## src/rtl/fsm_4s2i1o_pkg.sv

```systemverilog
// Shared definitions for the 4-state / 2-input / 1-output Moore FSM:
// state and symbol encodings plus the single copy of the transition function.
package fsm_4s2i1o_pkg;

  typedef logic [1:0] state_t;
  typedef logic [1:0] sym_t;

  localparam state_t ST_A = 2'd0;
  localparam state_t ST_B = 2'd1;
  localparam state_t ST_C = 2'd2;
  localparam state_t ST_D = 2'd3;

  localparam sym_t SYM_00 = 2'b00;
  localparam sym_t SYM_01 = 2'b01;
  localparam sym_t SYM_10 = 2'b10;
  localparam sym_t SYM_11 = 2'b11;

  // Transition table (cur: in 00/01/10/11):
  //   A: A/B/A/D   B: C/B/A/D   C: A/D/A/D   D: C/B/A/D
  function automatic state_t next_state(input state_t cur, input sym_t s);
    state_t nxt;
    case (s)
      SYM_10:  nxt = ST_A;
      SYM_11:  nxt = ST_D;
      SYM_01:  nxt = (cur == ST_C) ? ST_D : ST_B;
      default: nxt = ((cur == ST_B) || (cur == ST_D)) ? ST_C : ST_A;
    endcase
    return nxt;
  endfunction

endpackage

```

## src/rtl/fsm_4s2i1o_choose.sv

```systemverilog
// Picks the next input symbol on the shortest path from cur_i to target_i.
// Every target is reachable in at most two symbols; the two detours are
// C->B (via D) and A->C (via B).
module fsm_4s2i1o_choose
  import fsm_4s2i1o_pkg::*;
(
  input  logic [1:0] cur_i,
  input  logic [1:0] target_i,
  output logic [1:0] sym_o
);

  // Symbol selection by target, with the two detour cases
  always_comb begin
    sym_o = SYM_10;
    case (target_i)
      ST_A:    sym_o = SYM_10;
      ST_B:    sym_o = (cur_i == ST_C) ? SYM_11 : SYM_01;
      ST_C:    sym_o = (cur_i == ST_A) ? SYM_01 : SYM_00;
      default: sym_o = SYM_11;
    endcase
  end

endmodule

```

## src/rtl/fsm_4s2i1o_steer.sv

```systemverilog
// Stimulus generator that steers a downstream 4-state Moore FSM to a requested
// state. Keeps a shadow copy of the driven FSM's state, so the downstream FSM
// must advance exactly once per symbol handshake and be reset alongside this block.
module fsm_4s2i1o_steer
  import fsm_4s2i1o_pkg::*;
(
  input  logic       clk,
  input  logic       reset,
  input  logic       req_val,
  output logic       req_rdy,
  input  logic [1:0] req_target,
  output logic       sym_val,
  input  logic       sym_rdy,
  output logic [1:0] sym,
  output logic       resp_val,
  input  logic       resp_rdy,
  output logic [1:0] resp_steps,
  output logic [1:0] state,
  output logic       out
);

  localparam logic [1:0] CTL_IDLE = 2'd0;
  localparam logic [1:0] CTL_SEND = 2'd1;
  localparam logic [1:0] CTL_RESP = 2'd2;

  logic [1:0] ctl_q,    ctl_d;
  state_t     state_q,  state_d;
  state_t     target_q, target_d;
  logic [1:0] steps_q,  steps_d;
  sym_t       choice;
  state_t     stepped;

  fsm_4s2i1o_choose u_choose (
    .cur_i    (state_q),
    .target_i (target_q),
    .sym_o    (choice)
  );

  assign stepped = next_state(state_q, choice);

  // Control FSM, shadow state and step counter next-state logic
  always_comb begin
    ctl_d    = ctl_q;
    state_d  = state_q;
    target_d = target_q;
    steps_d  = steps_q;
    case (ctl_q)
      CTL_IDLE: begin
        if (req_val) begin
          target_d = req_target;
          steps_d  = 2'd0;
          ctl_d    = CTL_SEND;
        end
      end
      CTL_SEND: begin
        if (state_q == target_q) begin
          ctl_d = CTL_RESP;
        end else if (sym_rdy) begin
          state_d = stepped;
          steps_d = steps_q + 2'd1;
          if (stepped == target_q) ctl_d = CTL_RESP;
        end
      end
      CTL_RESP: begin
        if (resp_rdy) ctl_d = CTL_IDLE;
      end
      default: ctl_d = CTL_IDLE;
    endcase
  end

  // State registers; active-low synchronous reset discards any request in flight
  always_ff @(posedge clk) begin
    if (!reset) begin
      ctl_q    <= CTL_IDLE;
      state_q  <= ST_A;
      target_q <= ST_A;
      steps_q  <= 2'd0;
    end else begin
      ctl_q    <= ctl_d;
      state_q  <= state_d;
      target_q <= target_d;
      steps_q  <= steps_d;
    end
  end

  // All outputs decode registered state only, so they stay stable under stalls
  assign req_rdy    = (ctl_q == CTL_IDLE);
  assign sym_val    = (ctl_q == CTL_SEND) && (state_q != target_q);
  assign sym        = sym_val ? choice : SYM_00;
  assign resp_val   = (ctl_q == CTL_RESP);
  assign resp_steps = steps_q;
  assign state      = state_q;
  assign out        = (state_q == ST_D);

endmodule
```

## config.mk

```make
export PLATFORM = asap7
export DESIGN_NAME = fsm_4s2i1o_steer
export DESIGN_NICKNAME = d
export VERILOG_FILES = /design/src/rtl/fsm_4s2i1o_pkg.sv /design/src/rtl/fsm_4s2i1o_choose.sv /design/src/rtl/fsm_4s2i1o_steer.sv
export SDC_FILE = /design/constraint.sdc
export NUM_CORES = 1
export LEC_CHECK = 0
export BUFFER_PORTS_ARGS = -buffer_cell BUFx2_ASAP7_75t_R
export CAP_MARGIN = 20
export CELL_PAD_IN_SITES_DETAIL_PLACEMENT = 1
export CELL_PAD_IN_SITES_GLOBAL_PLACEMENT = 1
export CORE_MARGIN = 1
export CORE_UTILIZATION = 39
export CORNER = BC
export DETAILED_ROUTE_END_ITERATION = 8
export PLACE_DENSITY_LB_ADDON = 0.1
export SYNTH_ARGS = -nofsm -noshare
export SYNTH_HDL_FRONTEND = slang
export SYNTH_SLANG_ARGS = --single-unit
```

## constraint.sdc

```tcl
# times in ps, capacitances in fF
create_clock -name clk -period 220 [get_ports clk]
set_clock_uncertainty 20 [all_clocks]
set_input_delay 22 -clock clk [delete_from_list [all_inputs] [get_ports clk]]
set_output_delay 22 -clock clk [all_outputs]
set_load 5 [all_outputs]
```

## asap7_excerpts/config.mk

```make
# Some lines of asap7/config.mk
# The design's config.mk overrides what is set with ?=.
export DONT_USE_CELLS          = *x1p*_ASAP7* *xp*_ASAP7*
export DONT_USE_CELLS          += SDF* ICG*
export PLACE_DENSITY ?= 0.60
export MIN_ROUTING_LAYER       ?= M2
export MIN_CLK_ROUTING_LAYER   ?= M4
export MAX_ROUTING_LAYER       ?= M7
```

## asap7_excerpts/tech.lef

```lef
# Some lines of asap7/lef/asap7_tech_1x_201209.lef
LAYER M2
  TYPE ROUTING ;
  DIRECTION HORIZONTAL ;
  WIDTH 0.018 ;
  PITCH 0.045 0.036 ;
END M2
LAYER M3
  TYPE ROUTING ;
  DIRECTION VERTICAL ;
  PITCH 0.036 ;
  WIDTH 0.018 ;
END M3
LAYER M4
  TYPE ROUTING ;
  DIRECTION HORIZONTAL ;
  PITCH 0.048 ;
  WIDTH 0.024 ;
END M4
LAYER M5
  TYPE ROUTING ;
  DIRECTION VERTICAL ;
  PITCH 0.048 ;
  WIDTH 0.024 ;
END M5
LAYER M6
  TYPE ROUTING ;
  DIRECTION HORIZONTAL ;
  PITCH 0.064 ;
  WIDTH 0.032 ;
END M6
LAYER M7
  TYPE ROUTING ;
  DIRECTION VERTICAL ;
  PITCH 0.064 ;
  WIDTH 0.032 ;
  TYPE ROUTING ;
  DIRECTION VERTICAL ;
END M7
# Some lines of asap7/lef/asap7sc7p5t_28_R_1x_220121a.lef
SITE asap7sc7p5t
  CLASS CORE ;
  SIZE 0.054 BY 0.270 ;
END asap7sc7p5t
```

## asap7_excerpts/setRC.tcl

```tcl
# Some lines of asap7/setRC.tcl
# Resistance in kohm and capacitance in fF, per um of wire. Final timing uses extracted values instead.
set_layer_rc -layer M2 -resistance 4.62311E-02 -capacitance 1.84542E-01
set_layer_rc -layer M3 -resistance 3.63251E-02 -capacitance 1.53955E-01
set_layer_rc -layer M4 -resistance 2.03083E-02 -capacitance 1.89434E-01
set_layer_rc -layer M5 -resistance 1.93005E-02 -capacitance 1.71593E-01
set_layer_rc -layer M6 -resistance 1.18619E-02 -capacitance 1.76146E-01
set_layer_rc -layer M7 -resistance 1.25311E-02 -capacitance 1.47030E-01
set_wire_rc -signal -resistance 3.23151E-02 -capacitance 1.73323E-01
set_wire_rc -clock -resistance 5.13971E-02 -capacitance 1.44549E-01
```

## asap7_excerpts/cells.lib

```liberty
/* Excerpt of the cell library that the flow read, with its values unchanged. It holds, for a
   selection of cell families, the type with the most total area after synthesis of the first run.
   It also covers part of the worst setup path after synthesis of the first run. Some of that path's
   arcs have their delay table, with only the index points near the path's slews and loads. Where
   several tables fit an arc's edges, the slowest sets its delay; tables that set no delay on this
   path are left out. Further tables are examples, with their first few index points only. All files
   have the units and conditions of the first. Other cells, attributes and tables are omitted. */
/* asap7/lib/NLDM/asap7sc7p5t_AO_RVT_FF_nldm_211120.lib.gz */
library (asap7sc7p5t_AO_RVT_FF_nldm_211120) {
  delay_model : table_lookup;
  capacitive_load_unit (1,ff);
  leakage_power_unit : "1pW";
  time_unit : "1ps";
  voltage_unit : "1V";
  nom_temperature : 0;
  nom_voltage : 0.77;
  operating_conditions (PVT_0P77V_0C) {
    process : 1;
    temperature : 0;
    voltage : 0.77;
  }
  lu_table_template (delay_template_7x7_x1) {
    variable_1 : input_net_transition;
    variable_2 : total_output_net_capacitance;
  }
  cell (AO211x2_ASAP7_75t_R) {
    area : 0.23328;
    pin (Y) {
      direction : output;
      function : "(A1 * A2) + (B) + (C)";
      timing () {
        related_pin : "A2";
        timing_sense : positive_unate;
        timing_type : combinational;
        cell_fall (delay_template_7x7_x1) {
          index_1 ("5, 10, 20, 40");
          index_2 ("2.88, 5.76, 11.52");
          values ( \
            "19.6732, 23.7975, 31.0378", \
            "20.7187, 24.8494, 32.1012", \
            "22.4503, 26.5844, 33.8389", \
            "25.0098, 29.222, 36.5509" \
          );
        }
      }
    }
    pin (A1) {
      direction : input;
      capacitance : 0.99904;
    }
    pin (A2) {
      direction : input;
      capacitance : 0.946684;
    }
    pin (B) {
      direction : input;
      capacitance : 0.903784;
    }
    pin (C) {
      direction : input;
      capacitance : 0.944065;
    }
  }
}
/* asap7/lib/NLDM/asap7sc7p5t_INVBUF_RVT_FF_nldm_220122.lib.gz */
library (asap7sc7p5t_INVBUF_RVT_FF_nldm_211120) {
  lu_table_template (delay_template_7x7_x1) {
    variable_1 : input_net_transition;
    variable_2 : total_output_net_capacitance;
  }
  cell (INVx1_ASAP7_75t_R) {
    area : 0.04374;
    leakage_power () {
      value : 32.6162;
    }
    pin (Y) {
      direction : output;
      function : "!A";
    }
    pin (A) {
      direction : input;
      capacitance : 0.683716;
    }
  }
  cell (INVx5_ASAP7_75t_R) {
    area : 0.10206;
    pin (Y) {
      direction : output;
      function : "!A";
      timing () {
        related_pin : "A";
        timing_sense : negative_unate;
        timing_type : combinational;
        cell_rise (delay_template_7x7_x1) {
          index_1 ("5, 10, 20, 40");
          index_2 ("2.88, 5.76, 11.52, 23.04");
          values ( \
            "4.66341, 6.25112, 9.39835, 15.57", \
            "5.95016, 7.91316, 11.0604, 17.2807", \
            "7.76345, 10.3755, 14.3689, 20.7439", \
            "10.2751, 13.7184, 19.1328, 27.262" \
          );
        }
      }
    }
    pin (A) {
      direction : input;
      capacitance : 3.22842;
    }
  }
}
/* asap7/lib/NLDM/asap7sc7p5t_OA_RVT_FF_nldm_211120.lib.gz */
library (asap7sc7p5t_OA_RVT_FF_nldm_211120) {
  lu_table_template (delay_template_7x7_x1) {
    variable_1 : input_net_transition;
    variable_2 : total_output_net_capacitance;
  }
  cell (OA211x2_ASAP7_75t_R) {
    area : 0.11664;
    leakage_power () {
      value : 109.87;
    }
    pin (Y) {
      direction : output;
      function : "(A1 * B * C) + (A2 * B * C)";
    }
    pin (A1) {
      direction : input;
      capacitance : 0.541166;
    }
    pin (A2) {
      direction : input;
      capacitance : 0.570419;
    }
    pin (B) {
      direction : input;
      capacitance : 0.437017;
    }
    pin (C) {
      direction : input;
      capacitance : 0.447261;
    }
  }
  cell (OA21x2_ASAP7_75t_R) {
    area : 0.10206;
    pin (Y) {
      direction : output;
      function : "(A1 * B) + (A2 * B)";
      timing () {
        related_pin : "B";
        timing_sense : positive_unate;
        timing_type : combinational;
        when : "(A1 * !A2)";
        cell_rise (delay_template_7x7_x1) {
          index_1 ("5, 10, 20");
          index_2 ("1.44, 2.88, 5.76");
          values ( \
            "16.2206, 18.7715, 23.1502", \
            "17.1387, 19.688, 24.067", \
            "18.9316, 21.4773, 25.8598" \
          );
        }
      }
    }
    pin (A1) {
      direction : input;
      capacitance : 0.618357;
    }
    pin (A2) {
      direction : input;
      capacitance : 0.64849;
    }
    pin (B) {
      direction : input;
      capacitance : 0.636321;
    }
  }
}
/* asap7/lib/NLDM/asap7sc7p5t_SIMPLE_RVT_FF_nldm_211120.lib.gz */
library (asap7sc7p5t_SIMPLE_RVT_FF_nldm_250407) {
  power_lut_template (power_template_7x7) {
    variable_1 : input_transition_time;
    variable_2 : total_output_net_capacitance;
  }
  cell (NAND2x1_ASAP7_75t_R) {
    area : 0.08748;
    cell_leakage_power : 73.0228;
    leakage_power () {
      value : 73.0228;
    }
    pin (Y) {
      direction : output;
      function : "(!A) + (!B)";
      internal_power () {
        related_pin : "B";
        rise_power (power_template_7x7) {
          index_1 ("5, 10");
          index_2 ("0.72, 1.44, 2.88");
          values ( \
            "0.258992, 0.283162, 0.305277", \
            "0.236216, 0.257186, 0.281577" \
          );
        }
      }
    }
    pin (A) {
      direction : input;
      capacitance : 1.07898;
    }
    pin (B) {
      direction : input;
      capacitance : 1.08055;
    }
  }
}
/* asap7/lib/NLDM/asap7sc7p5t_SEQ_RVT_FF_nldm_220123.lib */
library (asap7sc7p5t_SEQ_RVT_FF_nldm_220123) {
  lu_table_template (delay_template_7x7) {
    variable_1 : input_net_transition;
    variable_2 : total_output_net_capacitance;
  }
  power_lut_template (passive_power_template_7x1) {
    variable_1 : input_transition_time;
  }
  cell (DFFHQNx1_ASAP7_75t_R) {
    area : 0.2916;
    leakage_power () {
      value : 150.698;
    }
    pin (QN) {
      direction : output;
      function : "IQN";
      timing () {
        related_pin : "CLK";
        timing_sense : non_unate;
        timing_type : rising_edge;
        cell_fall (delay_template_7x7) {
          index_1 ("5, 10, 20");
          index_2 ("2.88, 5.76, 11.52, 23.04");
          values ( \
            "41.5655, 50.4255, 65.2031, 92.4605", \
            "43.095, 51.954, 66.7169, 93.9906", \
            "45.8049, 54.6668, 69.46, 96.7046" \
          );
        }
      }
    }
    pin (CLK) {
      direction : input;
      capacitance : 0.52201;
      internal_power () {
        when : "(!D * !QN)";
        fall_power (passive_power_template_7x1) {
          index_1 ("5, 10");
          values ( \
            "0.729938, 0.724046" \
          );
        }
      }
    }
    pin (D) {
      direction : input;
      capacitance : 0.62135;
    }
    ff (IQN,IQNN) {
      clocked_on : "CLK";
      next_state : "!D";
    }
  }
}
```

### Yosys cells after proc, flatten, opt, wreduce, memory -nomap -nowiden

Index checks and enable logic that the tools add are counted.

| word-level totals | value |
|---|---|
| bits in registers | 8 |
| input port bits | 7 |
| output and inout port bits | 10 |

| operators by class | value |
|---|---|
| add/subtract/negate cells | 1 |
| equality and inequality tests | 19 |
| mux-type cells | 16 |
| bitwise gates (word level) | 1 |
| reduce and logical (&&, ||, !) cells | 10 |

Operators with widths:

| kind | number |
|---|---|
| $mux 2 | 11 |
| $pmux 2 s3 | 3 |
| $eq 2x2->1 const B | 6 |
| $eq 2x1->1 const B | 4 |
| $reduce_and 4->1 | 2 |
| $logic_not 2->1 | 3 |
| $ne 2x2->1 const B | 3 |
| $ne 3x3->1 const B | 2 |
| $eq 2x2->1 | 2 |
| $pmux 2 s2 | 1 |
| $reduce_and 3->1 | 1 |
| $add 2x1->2 const B | 1 |
| $ne 2x1->1 const B | 1 |
| $ne 2x2->1 | 1 |
| $reduce_and 2->1 | 1 |
| $reduce_bool 2->1 | 1 |
| $logic_and 1x1->1 | 1 |
| $logic_or 1x1->1 | 1 |
| $mux 1 | 1 |
| $not 1->1 | 1 |

### Depth between registers and ports, before layout

Gate-level depths: netlist of the first run.

| depth | value |
|---|---|
| depth after elaboration | 10 |
| depth in mapped cells | 6 |
| gate-level depth less buffers | 5 |

### Cells and area by module

Synthesis of the first run repeated with hierarchy kept, for this count alone.

| second synthesis, totals | value |
|---|---|
| cells, all modules | 67 |
| area, all modules | 7.932 um2 |

Modules (own cells, without submodules):

| module | instances | cells each | area an instance (um2) |
|---|---|---|---|
| fsm_4s2i1o_steer | 1 | 60 | 7.377 |
| fsm_4s2i1o_choose | 1 | 7 | 0.554 |

### Least setup slack after synthesis of the first run

OpenSTA, ideal clock, no wires.

| timing | value |
|---|---|
| kind | reg2out |
| start point | register state_q[0] (netlist: state[0]) |
| end point | output port sym[1] |
| arrival time | 147.5 ps |
| data required time | 178.0 ps |
| path slack | 30.5 ps |
| stages on the path, launching flop included | 6 |
| path through | DFFHQNx1 > XNOR2x1 > AO211x2 > INVx5 > OA21x2 > OA21x2 |

| between the ends | value |
|---|---|
| elaborated cells on any way between the ends | 6 |
| those cells by class | 2 x eq/ne; 3 x mux; 1 x reduce/logical |

RTL lines:

| element | RTL line | RTL |
|---|---|---|
| start: declaration | fsm_4s2i1o_steer.sv:27 | `state_t state_q, state_d;` |
| start signal: assignment | fsm_4s2i1o_steer.sv:80 | `state_q <= state_d;` |
| $ne 2x2->1 | fsm_4s2i1o_steer.sv:88 | `assign sym_val = (ctl_q == CTL_SEND) && (state_q != target_q);` |
| $logic_and 1x1->1 | fsm_4s2i1o_steer.sv:88 |  |
| net sym_val | fsm_4s2i1o_steer.sv:12 | `output logic sym_val,` |
| $mux 2 | fsm_4s2i1o_steer.sv:89 | `assign sym = sym_val ? choice : SYM_00;` |
| end: declaration | fsm_4s2i1o_steer.sv:14 | `output logic [1:0] sym,` |

The timed path passes the listed nets, and every way through them passes these cells.

### Worst setup path after layout of the first run

| timing | value |
|---|---|
| start point | register target_q[1] |
| end point | output port sym[1] |

| between the ends | value |
|---|---|
| word-level cells in the longest chain between the ends | 3 |
| elaborated cells on any way between the ends | 7 |
| those cells by class | 3 x eq/ne; 2 x mux; 2 x reduce/logical |

Ends and longest elaborated chain:

| element | RTL line | RTL |
|---|---|---|
| start: declaration | fsm_4s2i1o_steer.sv:28 | `state_t target_q, target_d;` |
| start signal: assignment | fsm_4s2i1o_steer.sv:81 | `target_q <= target_d;` |
| $eq 2x2->1, or another cell as far along | fsm_4s2i1o_choose.sv:15 | `case (target_i)` |
| $pmux 2 s3 / $logic_and 1x1->1 (equally long branches) | fsm_4s2i1o_choose.sv:15, fsm_4s2i1o_steer.sv:88 |  |
| $mux 2 * | fsm_4s2i1o_steer.sv:89 |  |

Every way passes the cells marked *; elsewhere a longest branch is shown, timed or not.

### Cells and area after synthesis of the first run, for the excerpt's cell types

Instances and area:

| cell type | number | area (um2) |
|---|---|---|
| DFFHQNx1 | 8 | 2.333 |
| NAND2x1 | 8 | 0.700 |
| INVx1 | 11 | 0.481 |
| OA211x2 | 4 | 0.467 |
| OA21x2 | 4 | 0.408 |
| AO211x2 | 1 | 0.233 |
| INVx5 | 1 | 0.102 |
| types not in the excerpt (20) | 34 | 3.601 |
| total | 71 | 8.325 |

### Worst setup path after synthesis of the first run, arc by arc

OpenSTA, ideal clock, no wires.

| launch | value |
|---|---|
| kind | reg2out |
| clock arrival at the launching flip-flop | 0.0 ps |

Arc by arc:

| cell type | pins | edges | input transition (ps) | fanout | load (fF) | arc delay (ps) |
|---|---|---|---|---|---|---|
| DFFHQNx1 | CLK -> QN | rise -> fall | 0.0 | 5 | 5.80 | 49.0 |
| XNOR2x1 | B -> Y | fall -> fall | 38.4 | 2 | 1.52 | 23.3 |
| AO211x2 | A2 -> Y | fall -> fall | 16.5 | 3 | 4.87 | 24.7 |
| INVx5 | A -> Y | fall -> rise | 16.2 | 7 | 8.97 | 11.5 |
| OA21x2 | B -> Y | rise -> rise | 14.9 | 1 | 0.64 | 16.6 |
| OA21x2 | B -> Y | rise -> rise | 7.3 | 1 | 5.00 | 22.4 |

| at the end point | value |
|---|---|
| arrival time | 147.5 ps |
| data required time | 178.0 ps |
| path slack | 30.5 ps |

==> results_dict.tcl, run 1 <==
set metrics [dict create \
    status "finished, final reports clean" \
    pin_count 17 \
    grt_util_m2_pct 11.6 \
    syn-num-nets 78 \
    first_iter_violations 1 \
    preCtsSetupSlack_ps 27.9 \
    drive_above_1_share_pct 51.0 \
    critical_path_arrival_ps 176 \
    first_pass_iters 2 \
    r2r_slack_ps 39 \
    nets 107 \
    fp.dieH_um 6.62 \
    combPwrFrac_pct 46.3 \
    clkPwrFrac_pct 19.6 \
    startpoint "target_q[1]" \
    htreeDepth 1 \
    synth_compound_area_share_pct 31.5 \
    num_rows 16 \
    diodes 0 \
    grtUsagem4_pct 3.43 \
    synth_cells 71 \
    cts.sinks 8 \
    cp.depth 6 \
    yosys.area_share.simple_pct 24.3 \
    cts_tree "built" \
    dieArea_sq_um 43.8 \
    synth_area_leaders "DFFHQNx1, NAND2x1, INVx1, OA211x2, AO21x1" \
    netSwitchingFraction_pct 37.5 \
    p_per_area_nw_per_um2 17400 \
    areaGrowthSynthToFinish_pct 37.1 \
    final.period_utilization_pct 99.2 \
    ys_seq_area_share_pct 28.0 \
    syn_area_per_cell_sq_um 0.117 \
    synth_fa_ha_area_share_pct 0 \
    chipWidth_um 6.62 \
    hpwlAfterDp_um 151 \
    critPathSlowestCell "DFFHQNx1" \
    start_util_pct 42.0 \
    ant_nets 0 \
    cts_buffers 3 \
    synthTopCellsByCount "INVx1, DFFHQNx1, NAND2x1" \
    internal_power_w 0.000124 \
    netlist_area_sq_um 8.33 \
    maxCapViolCount 0 \
    synth_cell_types 27 \
    seq_power_share_pct 34.1 \
    synth_flop_cell "DFFHQNx1" \
    cp_common_cell "OA21x2" \
    top_usage_layer "M2" \
    track_usage_pct 5.78 \
    r2r-start "target_q[0]" \
    worst_path_largest_cell_delay_ps 41 \
    grt_max_degree 12 \
    rsz0062_at_grt "yes" \
    fill_cells 171 \
    wirelength_um 191 \
    leakage_nw 7.45 \
    r2r-end "ctl_q[1]" \
    endpoint "sym[1]" \
    grt_pass1_wl_um 307 \
    root_buffer "BUFx2" \
    final-hold-violation-count 0 \
    worst_slew_pin_slew_ps 31.7 \
    path_delay_family "compound AO/OA/AOI/OAI gates" \
    maxSlewHeadroom_pct 90.1 \
    drv_slew 0 \
    irDropWorstVdd_mv 4.40 \
    clk_latency_ps 29 \
    timing.critical_path.buf_inv 2 \
    ys_warn_count 1 \
    synth.most_common_cell "INVx1" \
    hold_slack_ps 0.713 \
    grt_overflow 0 \
    grt.m3_usage_pct 11.5 \
    synth_comb_area_leader "compound AO/OA/AOI/OAI gates" \
    fmax_mhz 4580 \
    gp_congestion 0.492 \
    worstPathMaxFanout 7 \
    wl_per_cell_um 1.47 \
    hp-class "in -> reg" \
    critical_path_class "reg -> out" \
    path_clk_slew_ps 13 \
    vias 708 \
    ys_async_sr_fraction_pct 0 \
    critPathCaptureType "primary output" \
    ys_ff_latch 8 \
    crit_path_start_kind "flip-flop" \
    worstPathCellList "XNOR2x2 -> AO211x2 -> INVx5 -> OA21x2 -> OA21x2 -> BUFx6f" \
    r2r_cells 6 \
    port_buffers 16 \
    fin_crit_ps 218 \
    synth_xor_area_share_pct 4.03 \
    yosysTopAreaCell "DFFHQNx1" \
    grt_pass1_vias 718 \
    finalSetupViolCount 0 \
    drc_errors 0 \
    p_sw_w 0.0000744 \
    fin_ws_ps 1.74 \
    clk_path_buf_depth 2 \
    core_area_sq_um 19.8 \
    crit_required_ps 178 \
    via_per_inst 5.45 \
    synth_top_cell_area_share_pct 28.0 \
]
[metal layers]
metal  wire length [um]  share of wire [%]
M2                   80                 42
M3                   91                 48
M4                   11                5.8
M5                    8                4.2
M6                    0                  0
M7                    0                  0
[power groups by stage]
stage	Sequential (W)	Clock, W	Combinational (W)
detailed placement	0.0000693	0	0.0000860
global placement	0.0000692	0	0.0000855
global route	0.0000681	0.0000404	0.0000956
CTS	0.0000677	0.0000393	0.0000889
floorplan	0.0000701	0	0.0000670
finish	0.0000677	0.0000389	0.0000918
[sequential cells by signal (all words and copies together) (netlist names)]
name,cells
resp_steps,2
state,2
ctl_q,2
target_q,2
[logic make-up after synthesis]
kind of cell	after synthesis
DFF	8
buffers and inverters	18
AOI/OAI and AO/OA	21
xor gates and xnor gates	2
and+or+nand+nor	22
[cells in the final DEF, fill, tap and decap left out]
master and instances:
AO32x1 1, BUFx3 9, OR5x1 1, DFFHQNx1 8
OR3x1 3, INVx1 11, AO221x1 1, INVx2 2
NAND2x1 8, OAI21x1 1, XNOR2x2 1, AND4x1 2
XNOR2x1 1, NOR2x1 1, AOI211x1 2, AO211x2 1
BUFx6f 1, AND2x2 4, OA21x2 4, AOI21x1 1
BUFx2 21, AND3x1 1, AO31x2 1, OA211x2 4
OR4x1 1, INVx5 1, AND4x2 1, AO21x1 5
[how the worst min path moves through the flow]
stage                        startpoint  depth (start not counted)  slack, ps          end
after floorplan           req_target[0]                          1         13  target_q[0]
after global placement    req_target[0]                          2         24  target_q[0]
after detailed placement  req_target[0]                          2         25  target_q[0]
after CTS                      resp_rdy                          4        0.8     ctl_q[1]
after global routing           resp_rdy                          4          1     ctl_q[1]
final                          resp_rdy                          4        0.7     ctl_q[1]
[layout make-up]
class	count	area, sq um	area share (%)
Inverter	14	0.700	6.13
Multi-Input combinational cell	45	4.99	43.7
Sequential cell	8	2.33	20.4
Clock buffer	3	0.219	1.92
Timing Repair Buffer	28	2.25	19.7
Tap cell	32	0.933	8.17
[tightest hold or removal path: stages]
cell and delay [ps]:
BUFx2 10, INVx1 5, AND4x1 11, AO21x1 12
[per-stage QoR]
stage / cells / instance area (sq um) / setup TNS (ps) / utilization [%] / power, W
after floorplan: 71 / 8.33 / 0 / - / 0.000137
after global placement: 121 / 10.6 / 0 / 53.7 / 0.000155
after detailed placement: 121 / 10.6 / 0 / 53.7 / 0.000155
after CTS: 128 / 11.2 / 0 / 56.4 / 0.000196
after global routing: 130 / 11.4 / -2.06 / 57.6 / 0.000204
final: 130 / 11.4 / 0 / 57.6 / 0.000198
[what timing repair did]
action,in CTS,in global routing
hold buffers,3,0
pin swaps,0,1
gates resized for setup,1,2
endpoints found under the setup margin,1,1
endpoints found under the hold margin,4,0
setup buffers,1,2
Note: power is estimated with default switching activity, not from simulation.
==> inputs of run 2 (changes only) <==
--- a/config.mk
+++ b/config.mk
@@ -12,3 +12,3 @@
 export CORE_MARGIN = 1
-export CORE_UTILIZATION = 39
+export CORE_UTILIZATION = 42
 export CORNER = BC
==> constraint.sdc (replaced) <==
# times in ps, capacitances in fF
create_clock -name clk -period 270 [get_ports clk]
set_clock_uncertainty 20 [all_clocks]
set_input_delay 13.5 -clock clk [delete_from_list [all_inputs] [get_ports clk]]
set_output_delay 13.5 -clock clk [all_outputs]
set_load 5 [all_outputs]
==> results_dict.tcl, run 2 (synthesis gave the netlist of run 1 again) <==
set metrics [dict create \
    status "finished, final reports clean" \
    maxSlewHeadroom_pct 82.8 \
    p_per_area_nw_per_um2 14000 \
    drv_slew 0 \
    final.period_utilization_pct 84.1 \
    r2r-start "target_q[1]" \
    startpoint "target_q[1]" \
    final-hold-violation-count 0 \
    setup_tns_ps 0 \
    port_buffers 16 \
    root_buffer "BUFx2" \
    ant_nets 0 \
    track_usage_pct 5.61 \
    fmax_mhz 4400 \
    chipWidth_um 6.45 \
    layout_common_cells "BUFx2, INVx1, NAND2x1, DFFHQNx1, AO21x1" \
    critical_path_arrival_ps 194 \
    irDropWorstVdd_mv 3.37 \
    combPwrFrac_pct 40.7 \
    nets 103 \
    clkPwrFrac_pct 19.5 \
    first_pass_iters 2 \
    ff_latch_area_sq_um 2.33 \
    clk_path_buf_depth 2 \
    fp.dieH_um 6.45 \
    vias 690 \
    htreeDepth 1 \
    hp-class "in -> reg" \
    dieArea_sq_um 41.6 \
    cts_tree "built" \
    internal_power_w 0.0000955 \
    cts.sinks 8 \
    clk_latency_ps 27 \
    path_clk_slew_ps 11 \
    crit_required_ps 237 \
    fin_ws_ps 42.9 \
    multi_input_area_sq_um 4.99 \
    num_rows 16 \
    gp_congestion 0.477 \
    hold_path.startpoint "reset" \
    final_common_cell "BUFx2" \
    grt_pass1_wl_um 299 \
    crit_path_start_kind "flip-flop" \
    start_util_pct 44.1 \
    fin_crit_ps 227 \
    cts_buffers 3 \
    drc_errors 0 \
    critPathCaptureType "primary output" \
    seq_power_share_pct 39.8 \
    preCtsSetupSlack_ps 74.9 \
    critical_path_class "reg -> out" \
    fill_cells 155 \
    hpwlAfterDp_um 135 \
    diodes 0 \
    p_sw_w 0.0000572 \
    p_total_w 0.000153 \
    cts_setup_buffers 0 \
    maxCapViolCount 0 \
    via_per_inst 5.48 \
    r2r_cells 5 \
    postLayoutCoreUtil_pct 57.8 \
    finalSetupViolCount 0 \
    drive_above_1_share_pct 48.9 \
    rsz0062_at_grt "no" \
    hold_path_depth 3 \
    netSwitchingFraction_pct 37.4 \
    core_area_sq_um 18.9 \
    first_iter_violations 25 \
    areaGrowthSynthToFinish_pct 31.2 \
    grt_max_degree 12 \
    worst_slew_pin_slew_ps 55.1 \
    leakage_nw 6.44 \
    wirelength_um 170 \
    grt_pass1_vias 745 \
    worstPathMaxFanout 7 \
    pin_count 17 \
    wl_per_cell_um 1.35 \
    grt_overflow 0 \
]
==> run 2: cell type report <==
class	instances	area share, %
Multi-Input combinational cell	45	45.7
Timing Repair Buffer	24	16.0
Tap cell	32	8.54
Sequential cell	8	21.4
Inverter	14	6.41
Clock buffer	3	2.00
==> run 2: worst max-delay path: stages (launching register included) <==
cell      delay (ps)
DFFHQNx1          50
XNOR2x2           32
AO211x2           23
INVx5              9
OA21x2            16
OA21x2            15
BUFx2             19
==> run 2: per-stage QoR <==
stage | instance area [sq um] | hold WS (ps) | instances
3_5_place_dp | 10.1 | 16.2 | 115
3_3_place_gp | 10.1 | 15.9 | 115
6_report | 10.9 | 2.29 | 126
2_1_floorplan | 8.33 | 4.58 | 71
5_1_grt | 10.9 | 2.62 | 126
4_1_cts | 10.9 | 1.76 | 126
==> run 2: power groups by stage <==
| stage | combinational, W | clock [W] | sequential [W] |
|---|---|---|---|
| CTS | 0.0000626 | 0.0000304 | 0.0000607 |
| global route | 0.0000651 | 0.0000317 | 0.0000614 |
| detailed placement | 0.0000591 | 0 | 0.0000619 |
| floorplan | 0.0000546 | 0 | 0.0000571 |
| finish | 0.0000622 | 0.0000298 | 0.0000607 |
| global placement | 0.0000585 | 0 | 0.0000620 |
==> run 2: path summary, 6_finish.rpt <==
check	endpoint	slack (ps)
max	sym[1]	43
min	state[1]	2
max reg2reg	state[1]	85
min reg2reg	resp_steps[1]	30
==> run 2: what timing repair did <==
action,4_1_cts,5_1_grt
setup endpoints to repair,0,0
hold buffers,8,0
hold endpoints to repair,7,0
gates resized for setup,0,0
==> run 2: layer usage <==
metal  wire length (um)  global-route usage, %  share of wire (%)
M2                   68                   11.6                 40
M6                    0                      0                  0
M7                    0                      0                  0
M3                   85                   11.3                 50
M5                    6                   1.86                3.5
M4                    9                   2.63                5.3
